===== src/rtl/mult_arbiter_pkg.sv =====
// Shared constants and helpers for the shared-multiplier arbiter.
package mult_arbiter_pkg;

    // Operand and result width.
    localparam int unsigned DataW = 16;
    // Fractional bits dropped from the full product (Q0.16 coefficient).
    localparam int unsigned FracW = 16;

    // Width of a requester index; at least one bit.
    function automatic int unsigned tag_width(int unsigned n);
        return (n > 1) ? $clog2(n) : 1;
    endfunction

endpackage


===== src/rtl/mult_arbiter_if.sv =====
// Requester-side bundle: requests and operands in, grants and results out.
interface mult_arbiter_if #(
    parameter int unsigned NREQ = 3
);
    logic [NREQ-1:0]    req;
    logic [NREQ*16-1:0] op_a;
    logic [NREQ*16-1:0] op_b;
    logic [NREQ-1:0]    gnt;
    logic [NREQ-1:0]    rsp_valid;
    logic [15:0]        rsp_data;
    logic               busy;

    modport master (
        output req, op_a, op_b,
        input  gnt, rsp_valid, rsp_data, busy
    );

    modport slave (
        input  req, op_a, op_b,
        output gnt, rsp_valid, rsp_data, busy
    );
endinterface


===== src/rtl/mult_arbiter_mult_pipe.sv =====
// Registered signed-by-unsigned multiplier, LAT stages, no reset on data.
// Stage 0 holds the operands, later stages hold the scaled product; with
// LAT=2 this is the input-register/output-register shape of an SB_MAC16.
module mult_pipe
    import mult_arbiter_pkg::*;
#(
    parameter int unsigned LAT = 2
) (
    input  logic             clk_i,
    input  logic [LAT-1:0]   en_i,
    input  logic [DataW-1:0] a_i,
    input  logic [DataW-1:0] b_i,
    output logic [DataW-1:0] y_o
);

    logic [DataW-1:0]   a_q, a_d, b_q, b_d;
    logic signed [2*DataW:0] prod;
    logic [DataW-1:0]   prod_frac;
    logic               unused_prod_bits;

    // Operand capture only on an issue so the last result stays put.
    always_comb begin
        a_d = en_i[0] ? a_i : a_q;
        b_d = en_i[0] ? b_i : b_q;
    end

    // Operand registers.
    always_ff @(posedge clk_i) begin
        a_q <= a_d;
        b_q <= b_d;
    end

    // Sign-extend a, zero-extend b; top bits of the slice cannot overflow.
    always_comb begin
        prod = $signed({{(DataW + 1){a_q[DataW-1]}}, a_q})
             * $signed({{(DataW + 1){1'b0}}, b_q});
        prod_frac = prod[FracW+DataW-1:FracW];
        unused_prod_bits = ^{prod[2*DataW], prod[FracW-1:0]};
    end

    if (LAT == 1) begin : g_comb_out
        assign y_o = prod_frac;
    end else begin : g_res
        logic [LAT-2:0][DataW-1:0] res_q, res_d;

        // Each result stage advances only when its incoming slot is valid.
        always_comb begin
            res_d[0] = en_i[1] ? prod_frac : res_q[0];
            for (int unsigned j = 1; j < LAT - 1; j++) begin
                res_d[j] = en_i[j+1] ? res_q[j-1] : res_q[j];
            end
        end

        // Product pipeline registers.
        always_ff @(posedge clk_i) begin
            res_q <= res_d;
        end

        assign y_o = res_q[LAT-2];
    end

endmodule


===== src/rtl/mult_arbiter.sv =====
// Round-robin arbiter sharing one pipelined multiplier among NREQ clients.
module mult_arbiter
    import mult_arbiter_pkg::*;
#(
    parameter int unsigned NREQ = 3,
    parameter int unsigned LAT  = 2
) (
    input  logic          clk,
    input  logic          rst_n,
    mult_arbiter_if.slave bus
);

    localparam int unsigned TagW = tag_width(NREQ);

    logic [TagW-1:0]           ptr_q, ptr_d;
    logic [NREQ-1:0]           gnt;
    logic                      issue;
    logic [TagW-1:0]           gnt_idx;
    logic [LAT-1:0]            vld_q, vld_d;
    logic [LAT-1:0][TagW-1:0]  tag_q, tag_d;
    logic                      seen_q, seen_d;
    logic [LAT-1:0]            pipe_en;
    logic [DataW-1:0]          a_sel, b_sel, pipe_y;

    // Pick the first requester at or above ptr, wrapping around.
    always_comb begin
        int unsigned idx;
        issue   = 1'b0;
        gnt_idx = '0;
        idx     = 0;
        for (int unsigned k = 0; k < NREQ; k++) begin
            idx = 32'(ptr_q) + k;
            if (idx >= NREQ) idx = idx - NREQ;
            if (!issue && bus.req[idx[TagW-1:0]]) begin
                issue   = 1'b1;
                gnt_idx = idx[TagW-1:0];
            end
        end
        gnt   = issue ? (NREQ'(1) << gnt_idx) : '0;
        a_sel = bus.op_a[DataW*int'(gnt_idx) +: DataW];
        b_sel = bus.op_b[DataW*int'(gnt_idx) +: DataW];
    end

    // Next pointer, tag/valid shift and pipeline stage enables.
    always_comb begin
        ptr_d = ptr_q;
        if (issue) begin
            ptr_d = (gnt_idx == TagW'(NREQ - 1)) ? '0 : gnt_idx + 1'b1;
        end
        vld_d      = '0;
        tag_d      = '0;
        pipe_en    = '0;
        vld_d[0]   = issue;
        tag_d[0]   = gnt_idx;
        pipe_en[0] = issue;
        for (int unsigned k = 1; k < LAT; k++) begin
            vld_d[k]   = vld_q[k-1];
            tag_d[k]   = tag_q[k-1];
            pipe_en[k] = vld_q[k-1];
        end
        seen_d = seen_q | vld_q[LAT-1];
    end

    // Control state; reset drops every in-flight tag and rewinds the pointer.
    always_ff @(posedge clk) begin
        if (!rst_n) begin
            ptr_q  <= '0;
            vld_q  <= '0;
            tag_q  <= '0;
            seen_q <= 1'b0;
        end else begin
            ptr_q  <= ptr_d;
            vld_q  <= vld_d;
            tag_q  <= tag_d;
            seen_q <= seen_d;
        end
    end

    mult_pipe #(
        .LAT (LAT)
    ) u_mult_pipe (
        .clk_i (clk),
        .en_i  (pipe_en),
        .a_i   (a_sel),
        .b_i   (b_sel),
        .y_o   (pipe_y)
    );

    // Response demux; data reads zero until the first result after reset.
    always_comb begin
        bus.gnt       = gnt;
        bus.rsp_valid = vld_q[LAT-1] ? (NREQ'(1) << tag_q[LAT-1]) : '0;
        bus.rsp_data  = (seen_q || vld_q[LAT-1]) ? pipe_y : '0;
        bus.busy      = |vld_q;
    end

endmodule


===== src/flat_wrapper.sv =====
// flat-port wrapper written by rule: the top's interface ports become plain ports
module mult_arbiter_flat import mult_arbiter_pkg::*;
#(
    parameter int unsigned NREQ = 3,
    parameter int unsigned LAT  = 2
)
  (clk, rst_n, bus_req, bus_op_a, bus_op_b, bus_gnt, bus_rsp_valid, bus_rsp_data, bus_busy);
  mult_arbiter_if #(.NREQ(NREQ)) bus_i ();
  input  logic clk;
  input  logic rst_n;
  input wire logic [$bits(bus_i.req)-1:0] bus_req;
  input wire logic [$bits(bus_i.op_a)-1:0] bus_op_a;
  input wire logic [$bits(bus_i.op_b)-1:0] bus_op_b;
  output wire logic [$bits(bus_i.gnt)-1:0] bus_gnt;
  output wire logic [$bits(bus_i.rsp_valid)-1:0] bus_rsp_valid;
  output wire logic [$bits(bus_i.rsp_data)-1:0] bus_rsp_data;
  output wire logic [$bits(bus_i.busy)-1:0] bus_busy;
  assign bus_i.req = bus_req;
  assign bus_i.op_a = bus_op_a;
  assign bus_i.op_b = bus_op_b;
  assign bus_gnt = bus_i.gnt;
  assign bus_rsp_valid = bus_i.rsp_valid;
  assign bus_rsp_data = bus_i.rsp_data;
  assign bus_busy = bus_i.busy;
  mult_arbiter #(.NREQ(NREQ), .LAT(LAT)) u_core (.clk(clk), .rst_n(rst_n), .bus(bus_i));
endmodule

===== config.mk =====
export PLATFORM = asap7
export DESIGN_NAME = mult_arbiter_flat
export DESIGN_NICKNAME = d
export VERILOG_FILES = /design/src/rtl/mult_arbiter_pkg.sv /design/src/rtl/mult_arbiter_if.sv /design/src/rtl/mult_arbiter_mult_pipe.sv /design/src/rtl/mult_arbiter.sv /design/src/flat_wrapper.sv
export SDC_FILE = /design/constraint.sdc
export NUM_CORES = 1
export LEC_CHECK = 0
export BUFFER_PORTS_ARGS = -buffer_cell BUFx2_ASAP7_75t_R
export CAP_MARGIN = 20
export CORE_MARGIN = 0.75
export CORE_UTILIZATION = 45
export CORNER = BC
export DETAILED_ROUTE_END_ITERATION = 12
export GPL_TIMING_DRIVEN = 0
export PLACE_DENSITY = 0.72
export SKIP_LAST_GASP = 1
export SYNTH_ARGS = -nofsm -noshare
export SYNTH_HDL_FRONTEND = slang
export SYNTH_SLANG_ARGS = --single-unit

===== constraint.sdc =====
# times in ps, capacitances in fF
create_clock -name clk -period 1475 [get_ports clk]
set_input_delay 0 -clock clk [delete_from_list [all_inputs] [get_ports clk]]
set_output_delay 0 -clock clk [all_outputs]
set_load 5 [all_outputs]

# Word level (Yosys, flattened, before mapping)
# Cells that the tools add are included.
word_totals:
  word_cells: 52
  reg_bits: 57
op_classes:
  addsub: 6
  eq_ne: 1
  shifts: 4
  n_reduce_logical: 6
  magnitude_cmp: 6
  n_mul: 1
  muxes: 19
  bitwise_logic: 1
op_table:
  columns: ["cell", "n"]
  rows:
  - ["$shiftx 48x7->16", 2]
  - ["$mul 16x17->32", 1]
  - ["$mux 16", 1]
  - ["$mux 2", 7]
  - ["$lt 2x3->1 const B", 3]
  - ["$bmux 1 s2", 3]
  - ["$ge 3x2->1 const B", 2]
  - ["$mux 1", 6]
  - ["$mux 3", 2]
  - ["$shl 1x2->3 const A", 2]
  - ["$sub 2x2->2 const B", 3]
  - ["$add 2x1->3 const B", 1]
  - ["$add 2x2->3 const B", 1]
  - ["$add 2x1->2 const B", 1]
  - ["$eq 2x2->1 const B", 1]
  - ["$ge 2x2->1 const B", 1]
  - ["$logic_and 1x1->1", 2]
  - ["$logic_not 1->1", 2]
  - ["$reduce_or 2->1", 1]
  - ["$logic_or 1x1->1", 1]
  - ["$or 1x1->1", 1]

# Depth between registers and ports, before layout
# Gate-level depths: netlist of the first run.
logic_depth:
  depth_word: 13
  depth_mapped: 24

# By module
# Synthesis of the first run repeated with hierarchy kept, for this count alone.
hier_totals:
  hier_cells: 1587
  hier_area_um2: 176.972
modules_own_cells:
  columns: ["module", "area_each_um2", "n_inst", "cells_each"]
  rows:
  - ["mult_pipe", 147.433, 1, 1368]
  - ["mult_arbiter", 29.539, 1, 219]

# Worst setup path before layout of the first run
# No wires, ideal clock.
synth_path:
  path_type: "flip-flop to flip-flop"
  start: "register u_core.u_mult_pipe.a_q[5]"
  end: "register u_core.u_mult_pipe.g_res.res_q (netlist bit u_core.u_mult_pipe.y_o[11])"
  required_ps: 1459.9
  t_arrival_ps: 602.1
  path_slack_ps: 857.8
  path_stages_with_launch: 25
  setup_ps: 15.1
  period_less_slack_ps: 617.2
  path_cell_list: "DFFHQNx1 BUFx2 BUFx2 NOR2x1 FAx1 INVx1 FAx1 INVx1 FAx1 INVx1 FAx1 INVx1 FAx1 INVx1 FAx1 XOR2x2 OA211x2 AND2x2 AO221x1 AO21x1 AO21x1 AND2x2 AOI211x1 XNOR2x2 OA21x2"
synth_between:
  elab_chain_len: 1
synth_lines:
  columns: ["element", "line", "source"]
  rows:
  - ["from (decl)", "mult_arbiter_mult_pipe.sv:16", "logic [DataW-1:0] a_q, a_d, b_q, b_d;"]
  - ["from (signal assigned)", "mult_arbiter_mult_pipe.sv:29", "a_q <= a_d;"]
  - ["$mul 16x17->32", "mult_arbiter_mult_pipe.sv:36", "* $signed({{(DataW + 1){1'b0}}, b_q});"]
  - ["to (signal assigned)", "mult_arbiter_mult_pipe.sv:56", "res_q <= res_d;"]
  - ["to (decl)", "mult_arbiter_mult_pipe.sv:44", "logic [LAT-2:0][DataW-1:0] res_q, res_d;"]
# Every way passes these cells.
# A chain may end at the register's enable or synchronous reset.

# Final worst setup path of the first run
# Ends and elaborated chain as after synthesis.

==> flow_summary.toml, run 1 <==
[run_status]
status = "complete, no violations"

[route]
wl_m2_um = 1140
route.detailed.drc = 0
ant_nets = 0
dr_wl_m4_um = 388
wirelength_um = 3310
wl_m3_um = 1720
wire_per_inst_um = 1.81
vias_per_cell = 6.58
vias = 12000
firstDrtPassIters = 4
drt_iter0_drc = 287

[setup_path]
crit_path_end = "u_core.u_mult_pipe.y_o[11]"
rr_endpoint = "u_core.u_mult_pipe.y_o[11]"
rr_worst_depth = 24
critPathMaxFanout = 10
cp.required_ps = 1517
worstReg2RegStart = "u_core.u_mult_pipe.a_q[5]"
arrival_ps = 711
critPathLaunchType = "register"
setup.worst_path.class = "register to register"
startpoint = "u_core.u_mult_pipe.a_q[5]"
crit_path_end_kind = "register"
regToRegSetupSlack_ps = 806

[synthesis]
synth_largest_area_cell = "FAx1"
ys_seq_elements = 57
yosys.area_share.simple_pct = 25.8
synth_seq_area_share_pct = 10.4
syn_avg_cell_area_um2 = 0.108
async_reset_ff_share_pct = 0
synth_cell_types = 34
synth-compound-area-share_pct = 14.2
synth_top_area_share_pct = 23.9
yosys_warnings = 1
synth_fa_ha_area_share_pct = 26.0
netlist_instances = 1473
netlist_area_um2 = 160
synth_flop_cell = "DFFHQNx1"
synth_comb_area_leader = "adder cells"
synthXorXnorAreaFrac_pct = 9.37
synthTopCellsByArea = "FAx1 (24%), NOR2x1 (14%), DFFHQNx1 (10%)"
syn_nets = 1761

[floorplanning]
rows = 69
die_w_um = 20.3
core_area_um2 = 350
chipHeight_um = 20.3
start_util_pct = 45.6
io_pins = 124
die_area_um2 = 413

[sta]
setup_viol = 0
grt_setup_unrepaired = "no"
final.period_utilization_pct = 45.4
slew-limit-headroom_pct = 67.6
setup_ws_ps = 806
hold_viol_final = 0
drv_slew = 0
layout_min_cycle_time_ps = 669
worst_pin_slew_ps = 104
max_freq_ghz = 1.49
fin_setup_tns_ps = 0
skew_ps = 2.88

[clock_tree]
clock-root-buffer = "BUFx4"
cts_sinks = 57
cts_setup_buffers = 0
clkTransAtPathRegs_ps = 17
cts_buffer_depth = 2
clock_latency_ps = 50
cts_tree = "done"
cts-buffers-inserted = 9
htree_levels = 3

[grt]
grt_max_degree = 12
grt_pass1_vias = 11500
grt_pass1_wl_um = 5510
grt_usage_pct = 10.2
grt.overflow.total = 0

[place]
place_area_um2 = 173
dp_slack_ps = 802
place_congestion = 0.585
place_hpwl_um = 2820
portBuffers = 122

[finish]
design_area_um2 = 181
post-route-util_pct = 51.6
syn_to_final_growth_pct = 13.1
antenna_cells = 0
n_fill_cell = 1830
nets = 1972
layout-drive-gt1-share_pct = 37.5

[worst_hold_path]
min_path_type = "input pin to register"

[run]
cap_violations = 0
metrics by stage:
| stage | hold WS [ps] | instances |
|---|---|---|
| floorplan | 0.00838 | 1473 |
| global placement | 23.6 | 1733 |
| detailed placement | 23.8 | 1733 |
| CTS | 0.0110 | 1827 |
| global route | 0.607 | 1827 |
| finish | 2.57 | 1827 |
kinds of logic after synthesis:
kind of cell	Yosys count
AO/OA/AOI/OAI	196
XOR/XNOR	93
adder cells (fa/ha/maj)	212
buffers and inverters	450
flip-flops	57
AND/OR/NAND/NOR	465
how the worst min path moves through the flow:
| stage | startpoint | end | cells past startpoint |
|---|---|---|---|
| floorplan | rst_n | u_core.tag_d[3] | 1 |
| global placement | rst_n | u_core.ptr_q[1] | 2 |
| detailed placement | rst_n | u_core.ptr_q[1] | 2 |
| CTS | bus_op_b[22] | u_core.u_mult_pipe.b_q[6] | 4 |
| global route | bus_op_b[22] | u_core.u_mult_pipe.b_q[6] | 4 |
| finish | bus_op_b[22] | u_core.u_mult_pipe.b_q[6] | 4 |
what timing repair did:
| action | CTS | global route |
|---|---|---|
| gates resized for setup | 0 | 0 |
| hold buffers | 78 | 0 |
| hold endpoints to repair | 41 | 0 |
worst max-delay path, cell delays in order (launching register included):
cell and delay (ps):
DFFHQNx1 54, BUFx2 33, BUFx2 35, NOR2x1 16
FAx1 32, INVx1 15, FAx1 30, INVx1 14
FAx1 34, INVx1 15, FAx1 30, INVx1 14
FAx1 31, INVx1 14, FAx1 70, XOR2x2 30
OA211x2 26, AND2x2 17, AO221x1 21, AO21x1 22
AO21x1 21, AND2x2 18, AOI211x1 21, XNOR2x2 27
OA21x2 15
cells in the mapped netlist, types with 4 or more instances:
cell,number
AOI21x1,5
AND4x1,5
XNOR2x2,50
AO221x1,35
FAx1,187
INVx1,354
AND2x2,72
OR2x2,41
OR4x1,15
OAI21x1,5
OA21x2,33
XOR2x2,40
MAJx2,25
AO21x1,50
AOI211x1,4
DFFHQNx1,57
BUFx2,92
NAND2x1,33
OA211x2,54
NOR2x1,248
OR3x1,29
AND3x1,16
metal layers:
layer	share of wire (%)	vias to the layer above	global-route usage [%]
M5	1.9	2	1.42
M1	-	4474	-
M2	34	6677	23.7
M6	0	0	0
M3	52	782	21.7
M7	0	-	0
M4	12	83	2.56
cell usage in the layout (no fill, tap or decap):
master,instances
INVx1,354
BUFx2,292
NOR2x1,248
FAx1,187
AND2x2,72
DFFHQNx1,57
OA211x2,54
AO21x1,50
XNOR2x2,50
OR2x2,41
XOR2x2,40
AO221x1,35
NAND2x1,33
OA21x2,33
OR3x1,29
MAJx2,25
AND3x1,16
OR4x1,15
BUFx4,9
AND4x1,5
OAI21x1,5
AOI21x1,5
AOI211x1,4
XNOR2x1,3
AO31x2,3
BUFx12,3
BUFx3,2
BUFx6f,2
OAI22x1,2
AO22x1,2
OR5x1,2
OA22x2,2
NOR3x1,2
AO32x1,1
AND3x2,1
AND2x4,1
INVx6,1
BUFx24,1
INVx5,1
INVx3,1
cell type report:
type | count | area, um2 | share of cell area, %
clock inverters | 3 | 0.292 | 0.161
plain buffers | 96 | 7.17 | 3.97
multi-input cells | 966 | 120 | 66.6
flip-flops and latches | 57 | 16.6 | 9.21
clock buffers | 13 | 2.06 | 1.14
well taps | 138 | 4.02 | 2.23
inverters | 354 | 15.5 | 8.58
repair buffers | 200 | 14.6 | 8.07
sequential cells by signal, summed over array words and instances (netlist names):
name	count
u_core.u_mult_pipe.a_q	16
u_core.tag_q	2
u_core.ptr_q	2
u_core.seen_q	1
u_core.u_mult_pipe.b_q	16
u_core.u_mult_pipe.y_o	16
u_core.tag_d	2
u_core.vld_q	2
Power of run 1 is not shown: default switching activity piles up to over one toggle a cycle in this logic, so the estimate is an artifact.
==> inputs of run 2 (changes only) <==
--- a/config.mk
+++ b/config.mk
@@ -12,7 +12,7 @@
 export CORNER = BC
 export DETAILED_ROUTE_END_ITERATION = 12
 export GPL_TIMING_DRIVEN = 0
-export PLACE_DENSITY = 0.72
+export PLACE_DENSITY = 0.75
 export SKIP_LAST_GASP = 1
 export SYNTH_ARGS = -nofsm -noshare
 export SYNTH_HDL_FRONTEND = slang
==> constraint.sdc (replaced) <==
# times in ps, capacitances in fF
create_clock -name clk -period 560 [get_ports clk]
set_input_delay 0 -clock clk [delete_from_list [all_inputs] [get_ports clk]]
set_output_delay 0 -clock clk [all_outputs]
set_load 5 [all_outputs]
==> run 2 against run 1 <==
- the run now ends with negative setup slack unresolved
- critical endpoint unchanged
- largest cell class unchanged
- non-clock buffer count increased by 122
- first-iteration DRC count rose by 14%
- final cell count rose by 6.7%
- maximum frequency up 13%
- routed wire length is 13% higher
- worst hold slack worse by 1.3 ps
- register-to-register slack worse by 840 ps
==> flow_summary.toml, run 2 (synthesis results as in run 1) <==
[run_status]
status = "finished with violations"
violations = "negative setup slack"

[finish]
layout_common_cells = "INVx1 (352), BUFx2 (236), NOR2x1 (228)"
post-route-util_pct = 56.7
n_fill_cell = 1608
antenna_cells = 0
multi_input_area_um2 = 122
syn_to_final_growth_pct = 24.3
layout_commonest_cell = "INVx1"
nets = 2094
layout-drive-gt1-share_pct = 43.2
fin_cells = 1949
seq_area_um2 = 16.7

[sta]
skew_ps = 3.80
fin_setup_tns_ps = -197
setup_ws_ps = -30.9
setup_viol = 13
grt_setup_unrepaired = "yes"
slew-limit-headroom_pct = 74.6
worst_pin_slew_ps = 81.3
drv_slew = 0
final.period_utilization_pct = 106
hold_viol_final = 0
max_freq_ghz = 1.69
layout_min_cycle_time_ps = 591

[setup_path]
critPathLaunchType = "register"
arrival_ps = 633
path_buf_inv = 8
critPathMaxFanout = 10
setup.worst_path.class = "register to register"
cpMostUsedCell = "FAx1"
crit_family = "adder cells"
crit_path_end_kind = "register"
slowest_stage = "DFFHQNx1"
cp.required_ps = 602
crit_path_max_incr_delay_ps = 41

[clock_tree]
clkTransAtPathRegs_ps = 20
cts_sinks = 57
cts-buffers-inserted = 9
htree_levels = 3
clock-root-buffer = "BUFx4"
cts_tree = "done"
cts_buffer_depth = 2
clock_latency_ps = 50

[route]
wl_m2_um = 1170
wire_per_inst_um = 1.92
route.detailed.drc = 0
wl_m3_um = 1970
ant_nets = 0
vias_per_cell = 6.62
drt_iter0_drc = 326
vias = 12900
wirelength_um = 3740
firstDrtPassIters = 6
dr_wl_m4_um = 501

[floorplanning]
die_area_um2 = 413
die_w_um = 20.3
start_util_pct = 45.6
rows = 69
core_area_um2 = 350
io_pins = 124
chipHeight_um = 20.3

[grt]
grt_pass1_wl_um = 5920
grt_pass1_vias = 12400
grt.overflow.total = 0
grt_max_degree = 20
grt_usage_pct = 11.0

[run]
cap_violations = 0

[place]
place_hpwl_um = 2880
portBuffers = 122
post-place-cells = 1733
place_congestion = 0.614

[worst_hold_path]
min_path_type = "input pin to register"
-- run 2: routing by layer --
| layer | part of all wire [%] | global-route usage [%] | vias up |
|---|---|---|---|
| M1 | - | - | 4717 |
| M2 | 31 | 24.3 | 7048 |
| M3 | 53 | 23.9 | 1026 |
| M4 | 13 | 3.00 | 114 |
| M5 | 2.5 | 1.94 | 0 |
| M6 | 0 | 0 | 0 |
| M7 | 0 | 0 | - |
-- run 2: repair_timing --
action,4_1_cts,5_1_grt
gates cloned,0,2
setup buffers,75,52
endpoints found under the hold margin,41,1
gates resized for setup,104,24
pin swaps,59,42
hold buffers,73,1
endpoints found under the setup margin,16,16
-- run 2: worst register-to-register path, stage delays in order, from the launching register on --
cell and delay [ps]:
DFFHQNx1 41, BUFx6f 15, BUFx12f 15, NOR2x2 16, FAx1 29, INVx1 14
FAx1 32, INVx1 15, FAx1 34, INVx1 16, FAx1 36, INVx1 15
FAx1 32, INVx1 14, FAx1 37, BUFx3 18, XOR2x2 19, OA211x2 29
AND2x4 16, AO221x1 21, AO21x2 21, AO21x1 20, AND2x2 18, AOI211x1 21
XNOR2x2 25, OA21x2 15
-- run 2: layout make-up --
type	instances	share of cell area, %
clock inverter	5	0.507
sequential	57	8.40
inverter	354	7.82
timing repair buffer	325	13.2
tap	138	2.03
clock buffer	11	0.904
multi-input combinational	966	61.3
buffer	93	5.77
-- run 2: per-stage QoR --
stage / area, um2 / worst slack [ps] / hold slack [ps]
2_1_floorplan: 161 / -27.3 / 0.00838
3_3_place_gp: 174 / -75.0 / 23.6
3_5_place_dp: 174 / -85.0 / 23.3
4_1_cts: 192 / -32.5 / 0.361
5_1_grt: 198 / -55.0 / 0.146
6_report: 198 / -30.9 / 1.30
-- run 2: worst paths after layout --
| path | from | endpoint | slack, ps | cells past startpoint |
|---|---|---|---|---|
| min reg2reg | u_core.tag_d[2] | u_core.tag_q[2] | 30 | 1 |
| min | bus_op_b[18] | u_core.u_mult_pipe.b_q[2] | 1 | 4 |
| max reg2reg | u_core.u_mult_pipe.b_q[6] | u_core.u_mult_pipe.y_o[11] | -31 | 25 |
| max | u_core.u_mult_pipe.b_q[6] | u_core.u_mult_pipe.y_o[11] | -31 | 25 |
Power of run 2 is left out for the same reason.
==> inputs of run 3 (changes only) <==
--- a/config.mk
+++ b/config.mk
@@ -13,7 +13,7 @@
 export DETAILED_ROUTE_END_ITERATION = 12
 export GPL_TIMING_DRIVEN = 0
 export PLACE_DENSITY = 0.75
-export SKIP_LAST_GASP = 1
+export SLEW_MARGIN = 20
 export SYNTH_ARGS = -nofsm -noshare
 export SYNTH_HDL_FRONTEND = slang
 export SYNTH_SLANG_ARGS = --single-unit
==> run 3 against run 2 <==
- the flow still finishes with violations (negative setup slack)
- final cell count shrank 1.6%
- register-to-register slack worse by 6 ps
- die area unchanged
- routed wire length down 2.7%
- sequential share of layout area grew 0.16 points
- clock-buffer cell count unchanged
- setup slack worse by 6.0 ps
- global-route usage is essentially flat
- first-iteration DRC count shrank 7.7%
- non-clock buffer count shrank 31
- critical path depth is the same
- via count shrank 1.6%
==> flow_summary.toml, run 3 (synthesis results as in run 1) <==
[run]
cap_violations = 0

[finish]
fin_cells = 1918
post-route-util_pct = 55.6
seq_area_um2 = 16.7
n_fill_cell = 1657
layout-drive-gt1-share_pct = 41.7
multi_input_area_um2 = 121
syn_to_final_growth_pct = 22.0
antenna_cells = 0
design_area_um2 = 195
layout_commonest_cell = "INVx1"
nets = 2063
layout_common_cells = "INVx1 (353), BUFx2 (237), NOR2x1 (236)"

[sta]
hold_viol_final = 0
setup_ws_ps = -36.8
slew-limit-headroom_pct = 74.2
worst_pin_slew_ps = 82.7
max_freq_ghz = 1.68
setup_viol = 14
drv_slew = 0
layout_min_cycle_time_ps = 597
skew_ps = 4.02
final.period_utilization_pct = 107
grt_setup_unrepaired = "yes"

[run_status]
status = "finished with violations"
violations = "negative setup slack"

[route]
wire_per_inst_um = 1.90
wirelength_um = 3640
ant_nets = 0
vias = 12700
firstDrtPassIters = 4
route.detailed.drc = 0
vias_per_cell = 6.62
drt_iter0_drc = 301

[setup_path]
setup.worst_path.class = "register to register"
cp.required_ps = 602
rr_endpoint = "u_core.u_mult_pipe.y_o[11]"
startpoint = "u_core.u_mult_pipe.a_q[4]"
rr_worst_depth = 25
crit_path_end_kind = "register"
regToRegSetupSlack_ps = -37
critPathLaunchType = "register"
critPathMaxFanout = 6
arrival_ps = 638
worstReg2RegStart = "u_core.u_mult_pipe.a_q[4]"

[place]
portBuffers = 122
post-place-cells = 1733
place_congestion = 0.614
place_hpwl_um = 2880
place_area_um2 = 174
dp_slack_ps = -85.0

[clock_tree]
cts_sinks = 57
htree_levels = 3
clock_latency_ps = 50
cts_tree = "done"
clock-root-buffer = "BUFx4"
cts_buffer_depth = 2
cts-buffers-inserted = 9
clkTransAtPathRegs_ps = 20

[worst_hold_path]
min_path_type = "input pin to register"
holdPathEnd = "u_core.u_mult_pipe.b_q[2]"
hold_start = "bus_op_b[18]"
min_path_cells = 4

[floorplanning]
io_pins = 124
rows = 69
chipHeight_um = 20.3
die_area_um2 = 413
start_util_pct = 45.6
core_area_um2 = 350
die_w_um = 20.3

[grt]
grt_usage_pct = 11.0
grt.overflow.total = 0
grt_max_degree = 20
grt_pass1_vias = 12400
grt_pass1_wl_um = 5920
-- run 3: worst max-delay path, stage by stage, from the launching register on --
cell and delay (ps):
DFFHQNx1 44, BUFx6f 16, BUFx12f 13, NOR2x2 8, FAx1 30, INVx1 14
FAx1 36, INVx1 16, FAx1 35, INVx1 16, FAx1 36, INVx1 15
FAx1 32, INVx1 14, FAx1 37, BUFx3 18, XOR2x2 19, OA211x2 29
AND2x4 16, AO221x1 21, AO21x2 21, AO21x1 19, AND2x2 18, AOI211x1 20
XNOR2x2 25, OA21x2 15
-- run 3: worst max-delay path by stage --
stage	endpoint	slack, ps	cells past startpoint
2_1_floorplan	u_core.u_mult_pipe.y_o[11]	-27	24
3_3_place_gp	u_core.u_mult_pipe.y_o[11]	-75	24
3_5_place_dp	u_core.u_mult_pipe.y_o[11]	-85	22
4_1_cts	u_core.u_mult_pipe.y_o[11]	-33	25
5_1_grt	u_core.u_mult_pipe.y_o[15]	-63	26
6_report	u_core.u_mult_pipe.y_o[11]	-37	25
-- run 3: final cells by class --
cell class | instances | area share (%)
repair buffers | 294 | 12.0
clock inverters | 5 | 0.517
plain buffers | 93 | 5.74
well taps | 138 | 2.07
multi-input cells | 966 | 62.3
flip-flops and latches | 57 | 8.56
clock buffers | 11 | 0.921
inverters | 354 | 7.96
-- run 3: metal layers --
layer | global-route usage (%) | wire length (um) | vias up
M4 | 3.03 | 462 | 105
M3 | 23.8 | 1910 | 965
M2 | 24.3 | 1170 | 6968
M6 | 0 | 0 | 0
M1 | - | - | 4656
M5 | 2.04 | 98 | 0
M7 | 0 | 0 | -
-- run 3: through the flow --
stage | setup TNS, ps | hold slack (ps)
global route | -671 | 0.146
detailed placement | -908 | 23.3
global placement | -754 | 23.6
floorplan | -99.1 | 0.00838
finish | -297 | 1.62
CTS | -182 | 0.361
-- run 3: repair_timing --
item	in CTS	in global routing
hold buffers	73	1
pin swaps	59	38
gates resized for setup	107	3
hold endpoints to repair	41	1
gates cloned	0	0
setup buffers	75	24
endpoints found under the setup margin	16	16
Power of run 3 is left out for the same reason.
